This run uses the IHP SG13G2 PDK with a modified .lib file. The gates' delay, capacitance and power values were changed, so the results differ from those of the original IHP SG13G2. The other PDK files (.lef, .gds, wire RC) are unchanged.

**src/rtl/ram_arb_pkg.sv**
```systemverilog
// Purpose: shared types for the RAM port arbiter (requester select, read-return tag).
// Latency: n/a (types and constants only).
// Backpressure: n/a.
package ram_arb_pkg;

    // Which requester owns an access; also carried by read tags to steer rvalid.
    typedef enum logic {
        ARB_M0 = 1'b0,
        ARB_M1 = 1'b1
    } arb_sel_e;

    typedef struct packed {
        logic     valid;
        arb_sel_e sel;
    } rd_tag_t;

    localparam rd_tag_t RD_TAG_IDLE = '{valid: 1'b0, sel: ARB_M0};

endpackage

```
**src/rtl/ram_arb_rd_tracker.sv**
```systemverilog
// Purpose: delay line that follows each granted read to the cycle its RAM data is valid.
// Latency: DEPTH cycles from tag_i to tag_o.
// Backpressure: none; one tag accepted and one retired every cycle.
//
// Ports:
//   clk, rst_n  clock and async active-low clear (drops all in-flight tags)
//   tag_i       tag of the access granted this cycle (valid=0 for writes/idle)
//   tag_o       tag leaving the pipe, aligned with the RAM read data
module ram_arb_rd_tracker
    import ram_arb_pkg::*;
#(
    parameter int DEPTH = 1
) (
    input  logic    clk,
    input  logic    rst_n,
    input  rd_tag_t tag_i,
    output rd_tag_t tag_o
);

    rd_tag_t pipe_q [DEPTH];

    always_ff @(posedge clk or negedge rst_n) begin
        if (!rst_n) begin
            for (int i = 0; i < DEPTH; i++) begin
                pipe_q[i] <= RD_TAG_IDLE;
            end
        end else begin
            pipe_q[0] <= tag_i;
            for (int i = 1; i < DEPTH; i++) begin
                pipe_q[i] <= pipe_q[i-1];
            end
        end
    end

    assign tag_o = pipe_q[DEPTH-1];

endmodule

```
**src/rtl/ram_port_arbiter.sv**
```systemverilog
// Purpose: shares one RAM port between M0 (data) and M1 (fetch); M0 priority, M1 anti-starvation.
// Latency: grant combinational; read data READ_LATENCY cycles after grant, rvalid aligned.
// Backpressure: a requester holds req until its gnt; at most one grant per cycle, no queueing.
//
// Ports:
//   clk, rst_n                        clock and async active-low reset
//   m0_req/we/addr/wdata, m0_gnt      M0 request fields and same-cycle grant
//   m0_rvalid                         rdata holds an M0 read result this cycle
//   m1_req/we/addr/wdata, m1_gnt      M1 request fields and same-cycle grant
//   m1_rvalid                         rdata holds an M1 read result this cycle
//   rdata                             read-return bus, straight from ram_rdata
//   ram_en/we/addr/wdata, ram_rdata   RAM CPU-side port
module ram_port_arbiter
    import ram_arb_pkg::*;
#(
    parameter int ADDR_WIDTH   = 8,
    parameter int DATA_WIDTH   = 32,
    parameter int READ_LATENCY = 1,
    parameter int STARVE_LIMIT = 4
) (
    input  logic                  clk,
    input  logic                  rst_n,
    input  logic                  m0_req,
    input  logic                  m0_we,
    input  logic [ADDR_WIDTH-1:0] m0_addr,
    input  logic [DATA_WIDTH-1:0] m0_wdata,
    output logic                  m0_gnt,
    output logic                  m0_rvalid,
    input  logic                  m1_req,
    input  logic                  m1_we,
    input  logic [ADDR_WIDTH-1:0] m1_addr,
    input  logic [DATA_WIDTH-1:0] m1_wdata,
    output logic                  m1_gnt,
    output logic                  m1_rvalid,
    output logic [DATA_WIDTH-1:0] rdata,
    output logic                  ram_en,
    output logic                  ram_we,
    output logic [ADDR_WIDTH-1:0] ram_addr,
    output logic [DATA_WIDTH-1:0] ram_wdata,
    input  logic [DATA_WIDTH-1:0] ram_rdata
);

    localparam int CNT_W = (STARVE_LIMIT > 0) ? $clog2(STARVE_LIMIT + 1) : 1;
    localparam logic [CNT_W-1:0] LIMIT = CNT_W'(STARVE_LIMIT);
    localparam bit   STARVE_EN = (STARVE_LIMIT > 0);

    logic [CNT_W-1:0] starve_cnt_q, starve_cnt_d;
    logic             m1_urgent;
    rd_tag_t          tag_d, tag_exit;

    // Grants are gated with rst_n so every RAM-side output is low for the whole
    // reset interval, not just from the next clock edge.
    always_comb begin
        m1_urgent = STARVE_EN && (starve_cnt_q == LIMIT);
        m1_gnt    = rst_n && m1_req && (!m0_req || m1_urgent);
        m0_gnt    = rst_n && m0_req && !m1_gnt;
    end

    // Counts consecutive cycles M1 has been kept waiting; saturates so M1 keeps
    // priority until it is actually served.
    always_comb begin
        starve_cnt_d = starve_cnt_q;
        if (!m1_req || m1_gnt) begin
            starve_cnt_d = '0;
        end else if (starve_cnt_q != LIMIT) begin
            starve_cnt_d = starve_cnt_q + 1'b1;
        end
    end

    always_ff @(posedge clk or negedge rst_n) begin
        if (!rst_n) begin
            starve_cnt_q <= '0;
        end else begin
            starve_cnt_q <= starve_cnt_d;
        end
    end

    always_comb begin
        ram_we    = 1'b0;
        ram_addr  = '0;
        ram_wdata = '0;
        if (m0_gnt) begin
            ram_we    = m0_we;
            ram_addr  = m0_addr;
            ram_wdata = m0_wdata;
        end else if (m1_gnt) begin
            ram_we    = m1_we;
            ram_addr  = m1_addr;
            ram_wdata = m1_wdata;
        end
        ram_en = m0_gnt | m1_gnt;
    end

    // Only reads launch a tag; writes return nothing.
    always_comb begin
        tag_d.valid = (m0_gnt && !m0_we) || (m1_gnt && !m1_we);
        tag_d.sel   = m1_gnt ? ARB_M1 : ARB_M0;
    end

    ram_arb_rd_tracker #(
        .DEPTH (READ_LATENCY)
    ) u_rd_tracker (
        .clk   (clk),
        .rst_n (rst_n),
        .tag_i (tag_d),
        .tag_o (tag_exit)
    );

    assign m0_rvalid = tag_exit.valid && (tag_exit.sel == ARB_M0);
    assign m1_rvalid = tag_exit.valid && (tag_exit.sel == ARB_M1);
    assign rdata     = ram_rdata;

endmodule

```
**config.mk**
```make
export PLATFORM = ihp-sg13g2
export DESIGN_NAME = ram_port_arbiter
export DESIGN_NICKNAME = d
export VERILOG_FILES = /design/src/rtl/ram_arb_pkg.sv /design/src/rtl/ram_arb_rd_tracker.sv /design/src/rtl/ram_port_arbiter.sv
export SDC_FILE = /design/constraint.sdc
export NUM_CORES = 1
export LEC_CHECK = 0
export ABC_AREA = 1
export BUFFER_PORTS_ARGS = -buffer_cell sg13g2_buf_2
export CAP_MARGIN = 0
export CORE_MARGIN = 25
export CORE_UTILIZATION = 34
export DETAILED_ROUTE_END_ITERATION = 10
export LIB_FILES = /design/modified/sg13g2_stdcell_typ_1p20V_25C.lib
export PLACE_DENSITY = 0.83
export SYNTH_ARGS = -nofsm -noshare
export SYNTH_HDL_FRONTEND = slang
export SYNTH_HIERARCHICAL = 1
export SYNTH_SLANG_ARGS = --single-unit
```
**constraint.sdc**
```tcl
create_clock -name clk -period 1.2 [get_ports clk]
set_clock_uncertainty 0.2 [all_clocks]
set_input_delay 0.12 -clock clk [delete_from_list [all_inputs] [get_ports clk]]
set_output_delay 0.12 -clock clk [all_outputs]
set_load 0.1 [all_outputs]
```
**ihp-sg13g2_excerpts/config.mk**
```make
# From ihp-sg13g2/config.mk (excerpt)
# A value set with ?= is a default, which the design's own settings replace.
export DONT_USE_CELLS += \
sg13g2_lgcp_1 \
sg13g2_sighold \
sg13g2_slgcp_1 \
sg13g2_dfrbp_2
export CORE_MARGIN ?= 17.5
export PLACE_DENSITY ?= 0.65
export MIN_ROUTING_LAYER    ?= Metal2
export MAX_ROUTING_LAYER    ?= Metal5
```
**ihp-sg13g2_excerpts/tech.lef**
```lef
# From ihp-sg13g2/lef/sg13g2_tech.lef (excerpt)
LAYER Metal1
  TYPE ROUTING ;
  DIRECTION HORIZONTAL ;
  PITCH 0.42 ;
  WIDTH 0.16 ;
END Metal1
LAYER Metal2
  TYPE ROUTING ;
  DIRECTION VERTICAL ;
  PITCH 0.48 ;
  WIDTH 0.20 ;
END Metal2
LAYER Metal3
  TYPE ROUTING ;
  DIRECTION HORIZONTAL ;
  PITCH 0.42 ;
  WIDTH 0.20 ;
END Metal3
LAYER Metal4
  TYPE ROUTING ;
  DIRECTION VERTICAL ;
  PITCH 0.48 ;
  WIDTH 0.20 ;
END Metal4
LAYER Metal5
  TYPE ROUTING ;
  DIRECTION HORIZONTAL ;
  PITCH 0.42 ;
  WIDTH 0.20 ;
END Metal5
# From ihp-sg13g2/lef/sg13g2_stdcell.lef (excerpt)
SITE CoreSite
  CLASS CORE ;
  SIZE 0.48 BY 3.78 ;
END CoreSite
```
**ihp-sg13g2_excerpts/setRC.tcl**
```tcl
# From ihp-sg13g2/setRC.tcl (excerpt)
# kohm/um and pF/um, for estimates until the routed wires are extracted.
set_layer_rc -layer Metal2 -resistance 2.53519E-03 -capacitance 1.69121E-04
set_layer_rc -layer Metal3 -resistance 1.54329E-03 -capacitance 1.82832E-04
set_layer_rc -layer Metal4 -resistance 6.31424E-04 -capacitance 1.66454E-04
set_layer_rc -layer Metal5 -resistance 6.84051E-04 -capacitance 8.57431E-05
set_wire_rc -signal -resistance 2.07259E-03 -capacitance 1.73072E-04
set_wire_rc -clock -resistance 2.48603E-03 -capacitance 1.44812E-04
```
**ihp-sg13g2_excerpts/modified/cells.lib**
```liberty
/* modified .lib (not the original values) */
/* Excerpt of the modified library that the flow read. It holds, for a selection of cell families,
   the type with the most total area after synthesis (run 1). It also covers part of the worst setup
   path after synthesis (run 1). Delay tables are given for some arcs of that path, cut to the rows
   and columns near its slews and loads. Further tables are examples, with their first few index
   points only. Other cells, attributes and tables are omitted. */
/* /design/modified/sg13g2_stdcell_typ_1p20V_25C.lib (modified) */
library (sg13g2_stdcell_typ_1p20V_25C) {
  delay_model : table_lookup;
  capacitive_load_unit (1,pf);
  leakage_power_unit : "1pW";
  time_unit : "1ns";
  voltage_unit : "1V";
  input_threshold_pct_fall : 50;
  input_threshold_pct_rise : 50;
  nom_voltage : 1.2;
  output_threshold_pct_fall : 50;
  output_threshold_pct_rise : 50;
  slew_lower_threshold_pct_fall : 20;
  slew_lower_threshold_pct_rise : 20;
  slew_upper_threshold_pct_fall : 80;
  slew_upper_threshold_pct_rise : 80;
  power_lut_template (POWER_7x7ds1) {
    variable_1 : input_transition_time;
    variable_2 : total_output_net_capacitance;
  }
  lu_table_template (TIMING_DELAY_7x7ds1) {
    variable_1 : input_net_transition;
    variable_2 : total_output_net_capacitance;
  }
  power_lut_template (passive_POWER_7x1ds1) {
    variable_1 : input_transition_time;
  }
  cell (sg13g2_a21oi_1) {
    area : 9.072;
    cell_leakage_power : 57.2385;
    pin (Y) {
      direction : "output";
      function : "!((A1*A2)+B1)";
      max_capacitance : 0.3;
      timing () {
        related_pin : "A1";
        timing_sense : negative_unate;
        timing_type : combinational;
        cell_rise (TIMING_DELAY_7x7ds1) {
          index_1 ("0.0186, 0.0966, 0.174");
          index_2 ("0.001, 0.0234, 0.039");
          values ( \
            "0.0375282, 0.142962, 0.214989", \
            "0.0581182, 0.16893, 0.241295", \
            "0.0693893, 0.190762, 0.264048" \
          );
        }
      }
    }
    pin (A1) {
      direction : "input";
      capacitance : 0.00397837;
    }
    pin (A2) {
      direction : "input";
      capacitance : 0.00402533;
    }
    pin (B1) {
      direction : "input";
      capacitance : 0.00379934;
    }
  }
  cell (sg13g2_buf_1) {
    area : 7.2576;
    cell_leakage_power : 81.6346;
    pin (X) {
      direction : "output";
      function : "A";
      max_capacitance : 0.3;
      internal_power () {
        related_pin : "A";
        rise_power (POWER_7x7ds1) {
          index_1 ("0.0186, 0.0966");
          index_2 ("0.001, 0.0234");
          values ( \
            "0.00611443, 0.00655313", \
            "0.00582406, 0.00618365" \
          );
        }
      }
    }
    pin (A) {
      direction : "input";
      capacitance : 0.00226339;
    }
  }
  cell (sg13g2_buf_8) {
    area : 23.5872;
    pin (X) {
      direction : "output";
      function : "A";
      max_capacitance : 2.4;
      timing () {
        related_pin : "A";
        timing_sense : positive_unate;
        timing_type : combinational;
        cell_fall (TIMING_DELAY_7x7ds1) {
          index_1 ("0.0186, 0.0966");
          index_2 ("0.001, 0.1872");
          values ( \
            "0.051063, 0.104153", \
            "0.0811604, 0.13523" \
          );
        }
      }
    }
    pin (A) {
      direction : "input";
      capacitance : 0.00856578;
    }
  }
  cell (sg13g2_dfrbpq_1) {
    area : 48.9888;
    cell_leakage_power : 484.99;
    pin (Q) {
      direction : "output";
      function : "IQ";
      max_capacitance : 0.3;
      timing () {
        related_pin : "CLK";
        timing_sense : non_unate;
        timing_type : rising_edge;
        cell_fall (TIMING_DELAY_7x7ds1) {
          index_1 ("0.0186, 0.0966");
          index_2 ("0.001, 0.0234");
          values ( \
            "0.151199, 0.204936", \
            "0.188056, 0.241916" \
          );
        }
      }
    }
    pin (CLK) {
      direction : "input";
      capacitance : 0.00310204;
      internal_power () {
        rise_power (passive_POWER_7x1ds1) {
          index_1 ("0.0186, 0.0966");
          values ( \
            "0.0163493, 0.0157775" \
          );
        }
      }
    }
    pin (D) {
      direction : "input";
      capacitance : 0.00158997;
    }
    pin (RESET_B) {
      direction : "input";
      capacitance : 0.00569706;
    }
    ff (IQ,IQN) {
      clear : "RESET_B'";
      clocked_on : "CLK";
      next_state : "D";
    }
  }
  cell (sg13g2_inv_1) {
    area : 5.4432;
    cell_leakage_power : 32.1316;
    pin (Y) {
      direction : "output";
      function : "!(A)";
      max_capacitance : 0.3;
    }
    pin (A) {
      direction : "input";
      capacitance : 0.00266673;
    }
  }
  cell (sg13g2_inv_4) {
    area : 10.8864;
    pin (Y) {
      direction : "output";
      function : "!(A)";
      max_capacitance : 1.2;
      timing () {
        related_pin : "A";
        timing_sense : negative_unate;
        timing_type : combinational;
        cell_rise (TIMING_DELAY_7x7ds1) {
          index_1 ("0.0186, 0.0966");
          index_2 ("0.001, 0.0936, 0.156");
          values ( \
            "0.0128667, 0.0649954, 0.0984183", \
            "0.0239208, 0.0976545, 0.132371" \
          );
        }
      }
    }
    pin (A) {
      direction : "input";
      capacitance : 0.0104356;
    }
  }
  cell (sg13g2_nand2_1) {
    area : 7.2576;
    pin (Y) {
      direction : "output";
      function : "!(A*B)";
      max_capacitance : 0.3;
      timing () {
        related_pin : "A";
        timing_sense : negative_unate;
        timing_type : combinational;
        cell_rise (TIMING_DELAY_7x7ds1) {
          index_1 ("0.0186, 0.0966");
          index_2 ("0.001, 0.0234");
          values ( \
            "0.0179472, 0.0686196", \
            "0.0345274, 0.102315" \
          );
        }
      }
    }
    pin (A) {
      direction : "input";
      capacitance : 0.00389601;
    }
    pin (B) {
      direction : "input";
      capacitance : 0.00402046;
    }
  }
  cell (sg13g2_nand2_2) {
    area : 10.8864;
    cell_leakage_power : 130.082;
    pin (Y) {
      direction : "output";
      function : "!(A*B)";
      max_capacitance : 0.6;
      internal_power () {
        related_pin : "B";
        rise_power (POWER_7x7ds1) {
          index_1 ("0.0186, 0.0966");
          index_2 ("0.001, 0.0468");
          values ( \
            "0.00452837, 0.0049198", \
            "0.00419792, 0.00459749" \
          );
        }
      }
    }
    pin (A) {
      direction : "input";
      capacitance : 0.00754869;
    }
    pin (B) {
      direction : "input";
      capacitance : 0.00771273;
    }
  }
  cell (sg13g2_nand3_1) {
    area : 9.072;
    pin (Y) {
      direction : "output";
      function : "!(A*B*C)";
      max_capacitance : 0.3;
      timing () {
        related_pin : "A";
        timing_sense : negative_unate;
        timing_type : combinational;
        cell_fall (TIMING_DELAY_7x7ds1) {
          index_1 ("0.0186, 0.0966");
          index_2 ("0.001, 0.0234");
          values ( \
            "0.0347044, 0.142392", \
            "0.0548423, 0.171494" \
          );
        }
      }
      timing () {
        related_pin : "B";
        timing_sense : negative_unate;
        timing_type : combinational;
        cell_fall (TIMING_DELAY_7x7ds1) {
          index_1 ("0.0186, 0.0966, 0.174");
          index_2 ("0.001, 0.0234, 0.039");
          values ( \
            "0.0421187, 0.149028, 0.222499", \
            "0.0626477, 0.176221, 0.250063", \
            "0.0761852, 0.201143, 0.276273" \
          );
        }
      }
    }
    pin (A) {
      direction : "input";
      capacitance : 0.00388769;
    }
    pin (B) {
      direction : "input";
      capacitance : 0.00406281;
    }
    pin (C) {
      direction : "input";
      capacitance : 0.00402188;
    }
  }
  cell (sg13g2_o21ai_1) {
    area : 9.072;
    cell_leakage_power : 70.9184;
    pin (Y) {
      direction : "output";
      function : "!((A1+A2)*B1)";
      max_capacitance : 0.3;
      timing () {
        related_pin : "A1";
        timing_sense : negative_unate;
        timing_type : combinational;
        cell_rise (TIMING_DELAY_7x7ds1) {
          index_1 ("0.0186, 0.0966");
          index_2 ("0.001, 0.0234");
          values ( \
            "0.0507995, 0.169957", \
            "0.0724647, 0.194584" \
          );
        }
      }
    }
    pin (A1) {
      direction : "input";
      capacitance : 0.003911;
    }
    pin (A2) {
      direction : "input";
      capacitance : 0.0038751;
    }
    pin (B1) {
      direction : "input";
      capacitance : 0.00372317;
    }
  }
  cell (sg13g2_xnor2_1) {
    area : 14.5152;
    cell_leakage_power : 185.029;
    pin (Y) {
      direction : "output";
      function : "!(A^B)";
      max_capacitance : 0.3;
      timing () {
        related_pin : "A";
        timing_sense : non_unate;
        timing_type : combinational;
        cell_rise (TIMING_DELAY_7x7ds1) {
          index_1 ("0.0186, 0.0966");
          index_2 ("0.001, 0.0234");
          values ( \
            "0.0353575, 0.12117", \
            "0.0532596, 0.142079" \
          );
        }
      }
    }
    pin (A) {
      direction : "input";
      capacitance : 0.00668993;
    }
    pin (B) {
      direction : "input";
      capacitance : 0.00605509;
    }
  }
}
```
The following results are with the modified .lib, not the original.
---- Cells and area after synthesis (run 1), for the excerpt's cell types ----
cells by type
  cell                          count  area of all instances (um^2)
  nand2_2                       39     424.6
  nand3_1                       45     408.2
  nand2_1                       51     370.1
  buf_1                         36     261.3
  dfrbpq_1                      5      244.9
  buf_8                         5      117.9
  inv_1                         8      43.5
  inv_4                         2      21.8
  xnor2_1                       1      14.5
  a21oi_1                       1      9.1
  o21ai_1                       1      9.1
  types not in the excerpt (3)  8      243.1
  all cells                     202    2168.2

---- Slew, load and delay along the worst setup path after synthesis (run 1) ----
Ideal clock, no wire load.
launch
  path type ............................... flip-flop to output port
  launch clock arrival .................... 0.0000 ns
arcs
  cell      timing arc  edge in and out  slew at the input (ns)  fanout  output load (pF)  cell delay (ns)  output arrival (ns)
  dfrbpq_1  CLK -> Q    rise -> fall     0.0000                  2       0.0141            0.1738           0.1738
  inv_4     A -> Y      fall -> rise     0.0510                  2       0.0084            0.0223           0.1962
  nand3_1   B -> Y      rise -> fall     0.0171                  2       0.0077            0.0736           0.2698
  nand2_1   A -> Y      fall -> rise     0.0701                  2       0.0079            0.0479           0.3177
  nand3_1   A -> Y      rise -> fall     0.0405                  1       0.0084            0.0769           0.3946
  buf_8     A -> X      fall -> fall     0.0755                  10      0.0927            0.0995           0.4941
  buf_8     A -> X      fall -> fall     0.0413                  10      0.0384            0.0705           0.5646
  nand3_1   A -> Y      fall -> rise     0.0247                  1       0.0040            0.0285           0.5932
  nand2_1   A -> Y      rise -> fall     0.0409                  1       0.1000            0.3546           0.9478
at the end point
  arrival ................................. 0.9478 ns
  required time ........................... 0.8800 ns
  slack ................................... -0.0678 ns

The following results are with the modified .lib, not the original.
==> results of run 1 <==
-- Yosys cell counts --
cell type,count
a21oi_1,1
buf_1,36
buf_16,4
buf_8,5
dfrbpq_1,5
inv_1,8
inv_16,1
inv_4,2
nand2_1,51
nand2_2,39
nand2b_1,3
nand3_1,45
o21ai_1,1
xnor2_1,1
-- metal layers --
layer / wire length (microns) / part of all wire [%]
Metal4: 614 / 5.7
Metal2: 5950 / 56
Metal5: 0 / 0
Metal3: 4130 / 39
-- worst max-delay path, stage by stage, from the launching register on --
cell      delay [ns]
dfrbpq_2        0.19
inv_4           0.02
nand3_1         0.09
buf_2           0.09
nand2_2         0.04
nand3_1         0.12
buf_8           0.11
buf_16          0.07
buf_16          0.06
nand3_1         0.05
nand2_2         0.05
buf_8           0.09
-- what timing repair did --
item | CTS | global route
setup endpoints to repair | 43 | 46
hold buffers | 2 | 0
pin swaps | 7 | 8
hold endpoints to repair | 3 | 0
setup buffers | 23 | 6
gates resized for setup | 35 | 16
-- worst paths after layout --
path | start | endpoint | slack [ns] | depth (start not counted)
setup / recovery | starve_cnt_q[0] | ram_wdata[12] | -0.23 | 11
hold / removal | m0_we | u_rd_tracker/tag_o[1] | 0.03 | 4
setup reg to reg | starve_cnt_q[0] | starve_cnt_q[0] | -0.13 | 16
hold reg to reg | starve_cnt_q[1] | starve_cnt_q[1] | 0.14 | 4
max in group asynchronous | rst_n | u_rd_tracker/tag_o[0] | 0.64 | 2
min in group asynchronous | rst_n | starve_cnt_q[2] | 0.13 | 2
-- power by group through the flow --
stage | Combinational, mW | Clock (mW) | Sequential [mW]
2_1_floorplan | 0.687 | 0 | 0.356
3_3_place_gp | 0.809 | 0 | 0.356
3_5_place_dp | 0.821 | 0 | 0.357
4_1_cts | 0.878 | 0.181 | 0.357
5_1_grt | 0.944 | 0.197 | 0.358
6_report | 0.914 | 0.187 | 0.357
-- per-stage QoR --
stage | power, mW | setup WS, ns | std cells | hold WS [ns]
final | 1.46 | -0.233 | 349 | 0.0290
after global routing | 1.50 | -0.298 | 349 | 0.0336
after CTS | 1.42 | -0.0947 | 345 | 0.00793
after detailed placement | 1.18 | 0.00180 | 316 | 0.0404
after global placement | 1.17 | 0.0182 | 316 | 0.0404
after floorplan | 1.04 | 0.00152 | 202 | -0.0107
-- final cells by class --
cell class                      instances  area (sq um)
Timing Repair Buffer                  188          2760
Clock buffer                            4          58.1
Multi-Input combinational cell        141          1420
Inverter                               11           105
Sequential cell                         5           250
Fill cell                             219          1390
-- kinds of logic (layout without fill, tap and decap cells) --
logic type	after synthesis	after routing	share of synthesized area [%]
and+or+nand+nor	138	138	56.7
buffers and inverters	56	203	30.5
DFF	5	5	11.3
AOI/OAI and AO/OA	2	2	0.837
xor gates and xnor gates	1	1	0.669
-- registers in the layout (all words and copies together), names as in the netlist --
register            cells
u_rd_tracker/tag_o      2
starve_cnt_q            3
==> flow_summary.toml, run 1 <==
[die]
die-area_sq_mm = 0.0169
die_w_microns = 130
io_pins = 196
fp.dieH_microns = 130
initial_core_util_pct = 36.2
n_tap_cell = 0
core_sq_mm = 0.00599
num_rows = 20

[synth]
synth_top_cell_by_area = "nand2_2"
yosysWarnings = 4
syn_avg_cell_area_sq_um = 10.7
synth-seq-area-share_pct = 11.3
syn_area_sq_mm = 0.00217
synth_top_area_share_pct = 19.6
ys_ff_latch = 5
syn_nets = 320
ys_types = 14
syn_inst = 202
ys_top_cells_by_area = "nand2_2, nand3_1, nand2_1"

[pwr]
cellPowerDensity_mw_per_mm2 = 317
ir_worst_vdd_mv = 4.81
leakagePower_nw = 133
pwr-share-clk_pct = 12.8
p_seq_share_pct = 24.5
internal_power_mw = 0.876
p_sw_mw = 0.583
p_sw_share_pct = 40.0
combPwrFrac_pct = 62.7

[final_layout]
area_growth_pct = 112
final_area_sq_mm = 0.00460
final_cell_mix = "buf_2, nand2_2, buf_8"
fin_nets = 468
finalCoreUtilization_pct = 76.8
final_common_cell = "buf_2"
antennaDiodeCount = 0
drive_gt1_share_pct = 72.5

[route]
drt-initial-drc-count = 130
via_per_inst = 5.23
routedWlPerCell_microns = 30.7
vias = 1826
wl_microns = 10700
firstDrtPassIters = 4
antenna_left = 0
drc = 0

[setup_path]
worstPathRequired_ns = 0.88
crit_arrival_ns = 1.11
endpoint_kind = "primary output"
crit_fanout = 6
path_class = "reg2out"
crit_path_start_kind = "flop"

[global_route]
grt_max_degree = 9
grt_pass1_wl_microns = 14000
grt_overflow = 0
grt_use_metal2_pct = 20.6
grt-busiest-layer = "Metal2"
grt_usage_pct = 7.66
use_metal3_pct = 10.9
grt_pass1_vias = 1788
grt.metal4_usage_pct = 0.291
antenna_found_initial = 0

[status]
outcome = "finished, violations left"
failed_checks = "setup timing"

[place]
port_buffers = 131
place_area_sq_mm = 0.00388
place.gp.congestion = 0.595
dp_hpwl_microns = 8250

[sta]
rsz0062_at_grt = "yes"
period_share_pct = 119
fin_crit_ns = 1.43
worst_slew_pin_slew_ns = 0.175
fin_setup_tns_ns = -8.85
finalMaxSlewViolations = 0
setup_ws_ns = -0.233
finalSetupViolCount = 46
slew_headroom_pct = 93.0
drv_fanout = 0
max_freq_mhz = 698
hold_violations = 0

[worst_hold_path]
min_path_type = "in2reg"

[clocking]
cts_max_path_buffers = 2
cts_tree = "done"
cts-buffers-inserted = 3
clkTransAtPathRegs_ns = 0.03
htree_levels = 1
cts_sinks = 5
insertion_delay_ns = 0.13
cts-root-buf = "buf_4"

[flow_run]
cap_violations = 0
No activity file was read; power rests on OpenSTA's default activity.
==> run 2, diff against run 1 <==
--- a/config.mk
+++ b/config.mk
@@ -5,14 +5,13 @@
 export SDC_FILE = /design/constraint.sdc
 export NUM_CORES = 1
 export LEC_CHECK = 0
-export ABC_AREA = 1
 export BUFFER_PORTS_ARGS = -buffer_cell sg13g2_buf_2
 export CAP_MARGIN = 0
 export CORE_MARGIN = 25
-export CORE_UTILIZATION = 34
+export CORE_UTILIZATION = 31
 export DETAILED_ROUTE_END_ITERATION = 10
 export LIB_FILES = /design/modified/sg13g2_stdcell_typ_1p20V_25C.lib
-export PLACE_DENSITY = 0.83
+export PLACE_DENSITY = 0.84
 export SYNTH_ARGS = -nofsm -noshare
 export SYNTH_HDL_FRONTEND = slang
 export SYNTH_HIERARCHICAL = 1
The following results are with the modified .lib, not the original.
==> flow_summary.toml, run 2 <==
[flow_run]
cap_violations = 0

[pwr]
totalPowerFinal_mw = 1.34
cellPowerDensity_mw_per_mm2 = 363
ir_worst_vdd_mv = 3.98
leakagePower_nw = 126

[final_layout]
antennaDiodeCount = 0
area_growth_pct = 105
final_cell_mix = "buf_2, buf_8, o21ai_1"
finalNonFillerCells = 320
finalCoreUtilization_pct = 68.0
final_area_sq_mm = 0.00368
final_common_cell = "buf_2"
fin_nets = 439
regMostFlops = "starve_cnt_q"
drive_gt1_share_pct = 52.8
largest_reg_flops = 3

[clocking]
cts_sinks = 5
cts-root-buf = "buf_4"
insertion_delay_ns = 0.13
cts-buffers-inserted = 3
clkTransAtPathRegs_ns = 0.03
htree_levels = 1
cts_tree = "done"
cts_max_path_buffers = 2

[global_route]
grt-busiest-layer = "Metal2"
grt_pass1_vias = 1485
grt_usage_pct = 6.88
grt.metal4_usage_pct = 0.264
grt_overflow = 0
grt_max_degree = 9
antenna_found_initial = 0
grt_pass1_wl_microns = 11700
use_metal3_pct = 10.4
grt_use_metal2_pct = 17.7

[synth]
syn_inst = 193
netlist_top_cells_count = "o21ai_1, inv_1, nand2_1"
yosysMostFrequentCell = "o21ai_1"
synth_top_cell_by_area = "o21ai_1"
synth_top_area_share_pct = 23.2
syn_nets = 311
yosysWarnings = 4
ys_top_cells_by_area = "o21ai_1, nand2_1, dfrbpq_1"
synth-seq-area-share_pct = 13.6
syn_area_sq_mm = 0.00180
syn_avg_cell_area_sq_um = 9.31
dominantRegCellSynth = "dfrbpq_1"
ys_types = 18
ys_ff_latch = 5

[sta]
drv_fanout = 0
worst_slew_pin_slew_ns = 0.179
max_freq_mhz = 797
fin_setup_tns_ns = -1.65
hold_violations = 0
fin_crit_ns = 1.25
finalMaxSlewViolations = 0
finalSetupViolCount = 41
rsz0062_at_grt = "yes"
period_share_pct = 105
setup_ws_ns = -0.0545
slew_headroom_pct = 92.8

[setup_path]
crit_fanout = 5
crit_path_start_kind = "flop"
crit_arrival_ns = 0.93
path_cells = "nand2b_1 -> o21ai_1 -> nand3_1 -> buf_2 -> buf_2 -> o21ai_1 -> buf_8"
worstPathRequired_ns = 0.88
cpMaxStageDelayCell = "dfrbpq_2"
timing.rr.start = "starve_cnt_q[1]"
crit_family = "buffers and inverters"
startpoint = "starve_cnt_q[1]"
cpPeakStageDelay_ns = 0.18
path_class = "reg2out"
crit_buf_inv = 3
endpoint_kind = "primary output"

[route]
metal3_length_microns = 3450
vias = 1445
drt-initial-drc-count = 51
drc = 0
wl_microns = 8360
metal4_length_microns = 168
metal2_length_microns = 4740
via_per_inst = 4.52
antenna_left = 0
firstDrtPassIters = 4
routedWlPerCell_microns = 26.1

[worst_hold_path]
hp-start = "ram_rdata[20]"
min_path_type = "in2out"

[status]
outcome = "finished, violations left"
failed_checks = "setup timing"

[die]
num_rows = 19
io_pins = 196
n_tap_cell = 0
die-area_sq_mm = 0.0159
die_w_microns = 126
fp.dieH_microns = 126
initial_core_util_pct = 33.2
core_sq_mm = 0.00541

[place]
dp_cells = 306
place.gp.congestion = 0.607
port_buffers = 131
dp_hpwl_microns = 7390
place_area_sq_mm = 0.00344
[run 2: changes by cell type in the layout (fill, tap and decap cells not counted), sizes merged, moves of 3 or more]
cell         delta
o21ai          +45
nand3          -44
buf            -27
nand2          -46
inv            +33
nor2b           +3
dlygate4sd3     +3
[run 2: final timing paths]
check	end	slack (ns)	cells after the start
worst max-delay path	ram_wdata[3]	-0.05	7
worst min-delay path	rdata[20]	0.04	0
worst max register to register	starve_cnt_q[2]	0.05	7
worst min register to register	starve_cnt_q[0]	0.09	1
max in group asynchronous	starve_cnt_q[2]	0.50	2
min in group asynchronous	starve_cnt_q[1]	0.11	2
[run 2: repair_timing]
action / 4_1_cts / 5_1_grt
resized for setup: 8 / 7
pin swaps: 7 / 10
hold buffers: 5 / 0
setup buffers: 5 / 0
endpoints found under the setup margin: 40 / 43
hold endpoints to repair: 5 / 0
[run 2: cells by family after synthesis]
family	synth area share, %
compound gates	24.5
xor+xnor	1.62
buf+inv	35.6
flops	13.6
simple gates	24.6
[run 2: area by class of cell]
type / count / area (sq um)
clock buffers: 4 / 58.1
inverters: 44 / 240
fillers: 270 / 1730
repair buffers: 164 / 2220
flip-flops and latches: 5 / 250
multi-input cells: 103 / 916
[run 2: power by group]
part	switching, mW	internal (mW)
sequential	0.00423	0.353
combinational	0.469	0.325
clock	0.0554	0.130
[run 2: metal layers]
metal / share of wire [%] / vias up
Metal5: 0 / -
Metal4: 2.0 / 0
Metal3: 41 / 24
Metal2: 57 / 617
Metal1: - / 804
[run 2: stage by stage]
step,setup slack [ns],hold slack [ns]
after floorplan,-0.218,-0.0172
after global placement,0.0854,0.0404
after detailed placement,0.0351,0.0404
after CTS,-0.0720,0.0255
after global routing,-0.130,0.0407
final,-0.0545,0.0401
==> run 3, diff against run 2 <==
==> constraint.sdc (replaced) <==
create_clock -name clk -period 1.2 [get_ports clk]
set_clock_uncertainty 0.2 [all_clocks]
set_input_delay 0.3 -clock clk [delete_from_list [all_inputs] [get_ports clk]]
set_output_delay 0.3 -clock clk [all_outputs]
set_load 0.1 [all_outputs]
The following results are with the modified .lib, not the original.
==> flow_summary.toml, run 3 (synthesis results as in run 2) <==
[pwr]
leakagePower_nw = 120
combPwrFrac_pct = 61.1
p_sw_mw = 0.523
ir_worst_vdd_mv = 2.42
cellPowerDensity_mw_per_mm2 = 350
p_sw_share_pct = 38.5
internal_power_mw = 0.834
pwr-share-clk_pct = 12.6
p_seq_share_pct = 26.3
totalPowerFinal_mw = 1.36

[clocking]
cts-buffers-inserted = 3
htree_levels = 1
cts-root-buf = "buf_4"
cts_sinks = 5
cts_tree = "done"
cts_hold_buf = 0
clkTransAtPathRegs_ns = 0.02
insertion_delay_ns = 0.12
cts_max_path_buffers = 2

[die]
io_pins = 196
core_sq_mm = 0.00541
die_w_microns = 126
fp.dieH_microns = 126
n_tap_cell = 0
initial_core_util_pct = 33.2
die-area_sq_mm = 0.0159
num_rows = 19

[setup_path]
crit_path_start_kind = "flop"
path_cells = "nand2b_1 -> o21ai_1 -> nand3_1 -> buf_4 -> buf_16 -> o21ai_1 -> buf_8"
endpoint_kind = "primary output"
crit_family = "buffers and inverters"
crit_buf_inv = 3
cpPeakStageDelay_ns = 0.18
crit_fanout = 8
crit_arrival_ns = 0.92
path_class = "reg2out"
timing.critical_path.mode_cell = "o21ai_1"
cpMaxStageDelayCell = "dfrbpq_2"
reg2reg_slack_ns = 0.16
worstPathRequired_ns = 0.70

[worst_hold_path]
min_path_type = "in2reg"

[final_layout]
antennaDiodeCount = 0
final_common_cell = "buf_2"
largest_reg_flops = 3
area_growth_pct = 116
fin_nets = 443
seqCellArea_sq_um = 249
num-fill-cells = 256
final_area_sq_mm = 0.00388
multi_input_area_sq_um = 916
drive_gt1_share_pct = 54.6
regMostFlops = "starve_cnt_q"
finalNonFillerCells = 324
final_cell_mix = "buf_2, buf_8, o21ai_1"

[sta]
max_freq_mhz = 702
fin_crit_ns = 1.42
slew_headroom_pct = 92.9
rsz0062_at_grt = "yes"
drv_fanout = 0
fin_setup_tns_ns = -8.68
setup_ws_ns = -0.225
whs_ns = 0.104
hold_violations = 0
period_share_pct = 119
finalSetupViolCount = 43
worst_slew_pin_slew_ns = 0.177
finalMaxSlewViolations = 0

[status]
failed_checks = "setup timing"
outcome = "finished, violations left"

[route]
via_per_inst = 4.41
routedWlPerCell_microns = 25.2
firstDrtPassIters = 4
wl_microns = 8180
vias = 1428
drc = 0
metal3_length_microns = 3370
antenna_left = 0
metal2_length_microns = 4760
drt-initial-drc-count = 41
metal4_length_microns = 44

[global_route]
grt_pass1_vias = 1403
grt_pass1_wl_microns = 11100
grt_max_degree = 9
grt_overflow = 0
grt_usage_pct = 6.53
antenna_found_initial = 0

[place]
place_area_sq_mm = 0.00361
dp_hpwl_microns = 7570
place.gp.congestion = 0.617
port_buffers = 131
dp_cells = 313

[flow_run]
cap_violations = 0
==> run 3: changes by cell type in the layout (fill, tap and decap cells not counted), sizes merged <==
cell / change
buf: +9
dlygate4sd3: -5
==> run 3: layout make-up <==
type,instances,area share [%]
inverter,44,6.31
multi-input combinational,103,23.6
timing repair buffer,168,62.2
sequential,5,6.41
clock buffer,4,1.50
==> run 3: routing by layer <==
layer   track usage (%)  up-vias  part of all wire (%)
Metal5                0        -                     0
Metal4           0.0293        0                  0.54
Metal3             9.77       10                    41
Metal2             17.2      603                    58
Metal1                -      815                     -
==> run 3: power by group through the flow <==
stage	logic (mW)	clock network (mW)	registers [mW]
after detailed placement	0.802	0	0.358
after global routing	0.860	0.184	0.357
after global placement	0.790	0	0.358
after floorplan	0.635	0	0.360
final	0.830	0.171	0.356
after CTS	0.814	0.174	0.356
==> run 3: what timing repair did <==
item / in CTS / in global routing
pin swaps: 7 / 10
setup buffers: 7 / 0
resized for setup: 9 / 12
endpoints found under the setup margin: 43 / 44
hold endpoints to repair: 0 / 0
==> run 3: path summary, 6_finish.rpt <==
path,start,to,cells after the start
worst min-delay path,m1_we,u_rd_tracker/tag_o[1],2
min in group asynchronous,rst_n,starve_cnt_q[1],2
max in group asynchronous,rst_n,starve_cnt_q[2],2
worst max register to register,starve_cnt_q[1],u_rd_tracker/tag_o[0],8
worst min register to register,starve_cnt_q[2],starve_cnt_q[2],4
worst max-delay path,starve_cnt_q[1],ram_wdata[30],7
==> run 3: through the flow <==
step           setup slack (ns)  util, %
5_1_grt                  -0.283     71.7
4_1_cts                  -0.232     69.6
3_3_place_gp             -0.196     66.7
3_5_place_dp             -0.229     66.7
2_1_floorplan            -0.405        -
6_report                 -0.225     71.7
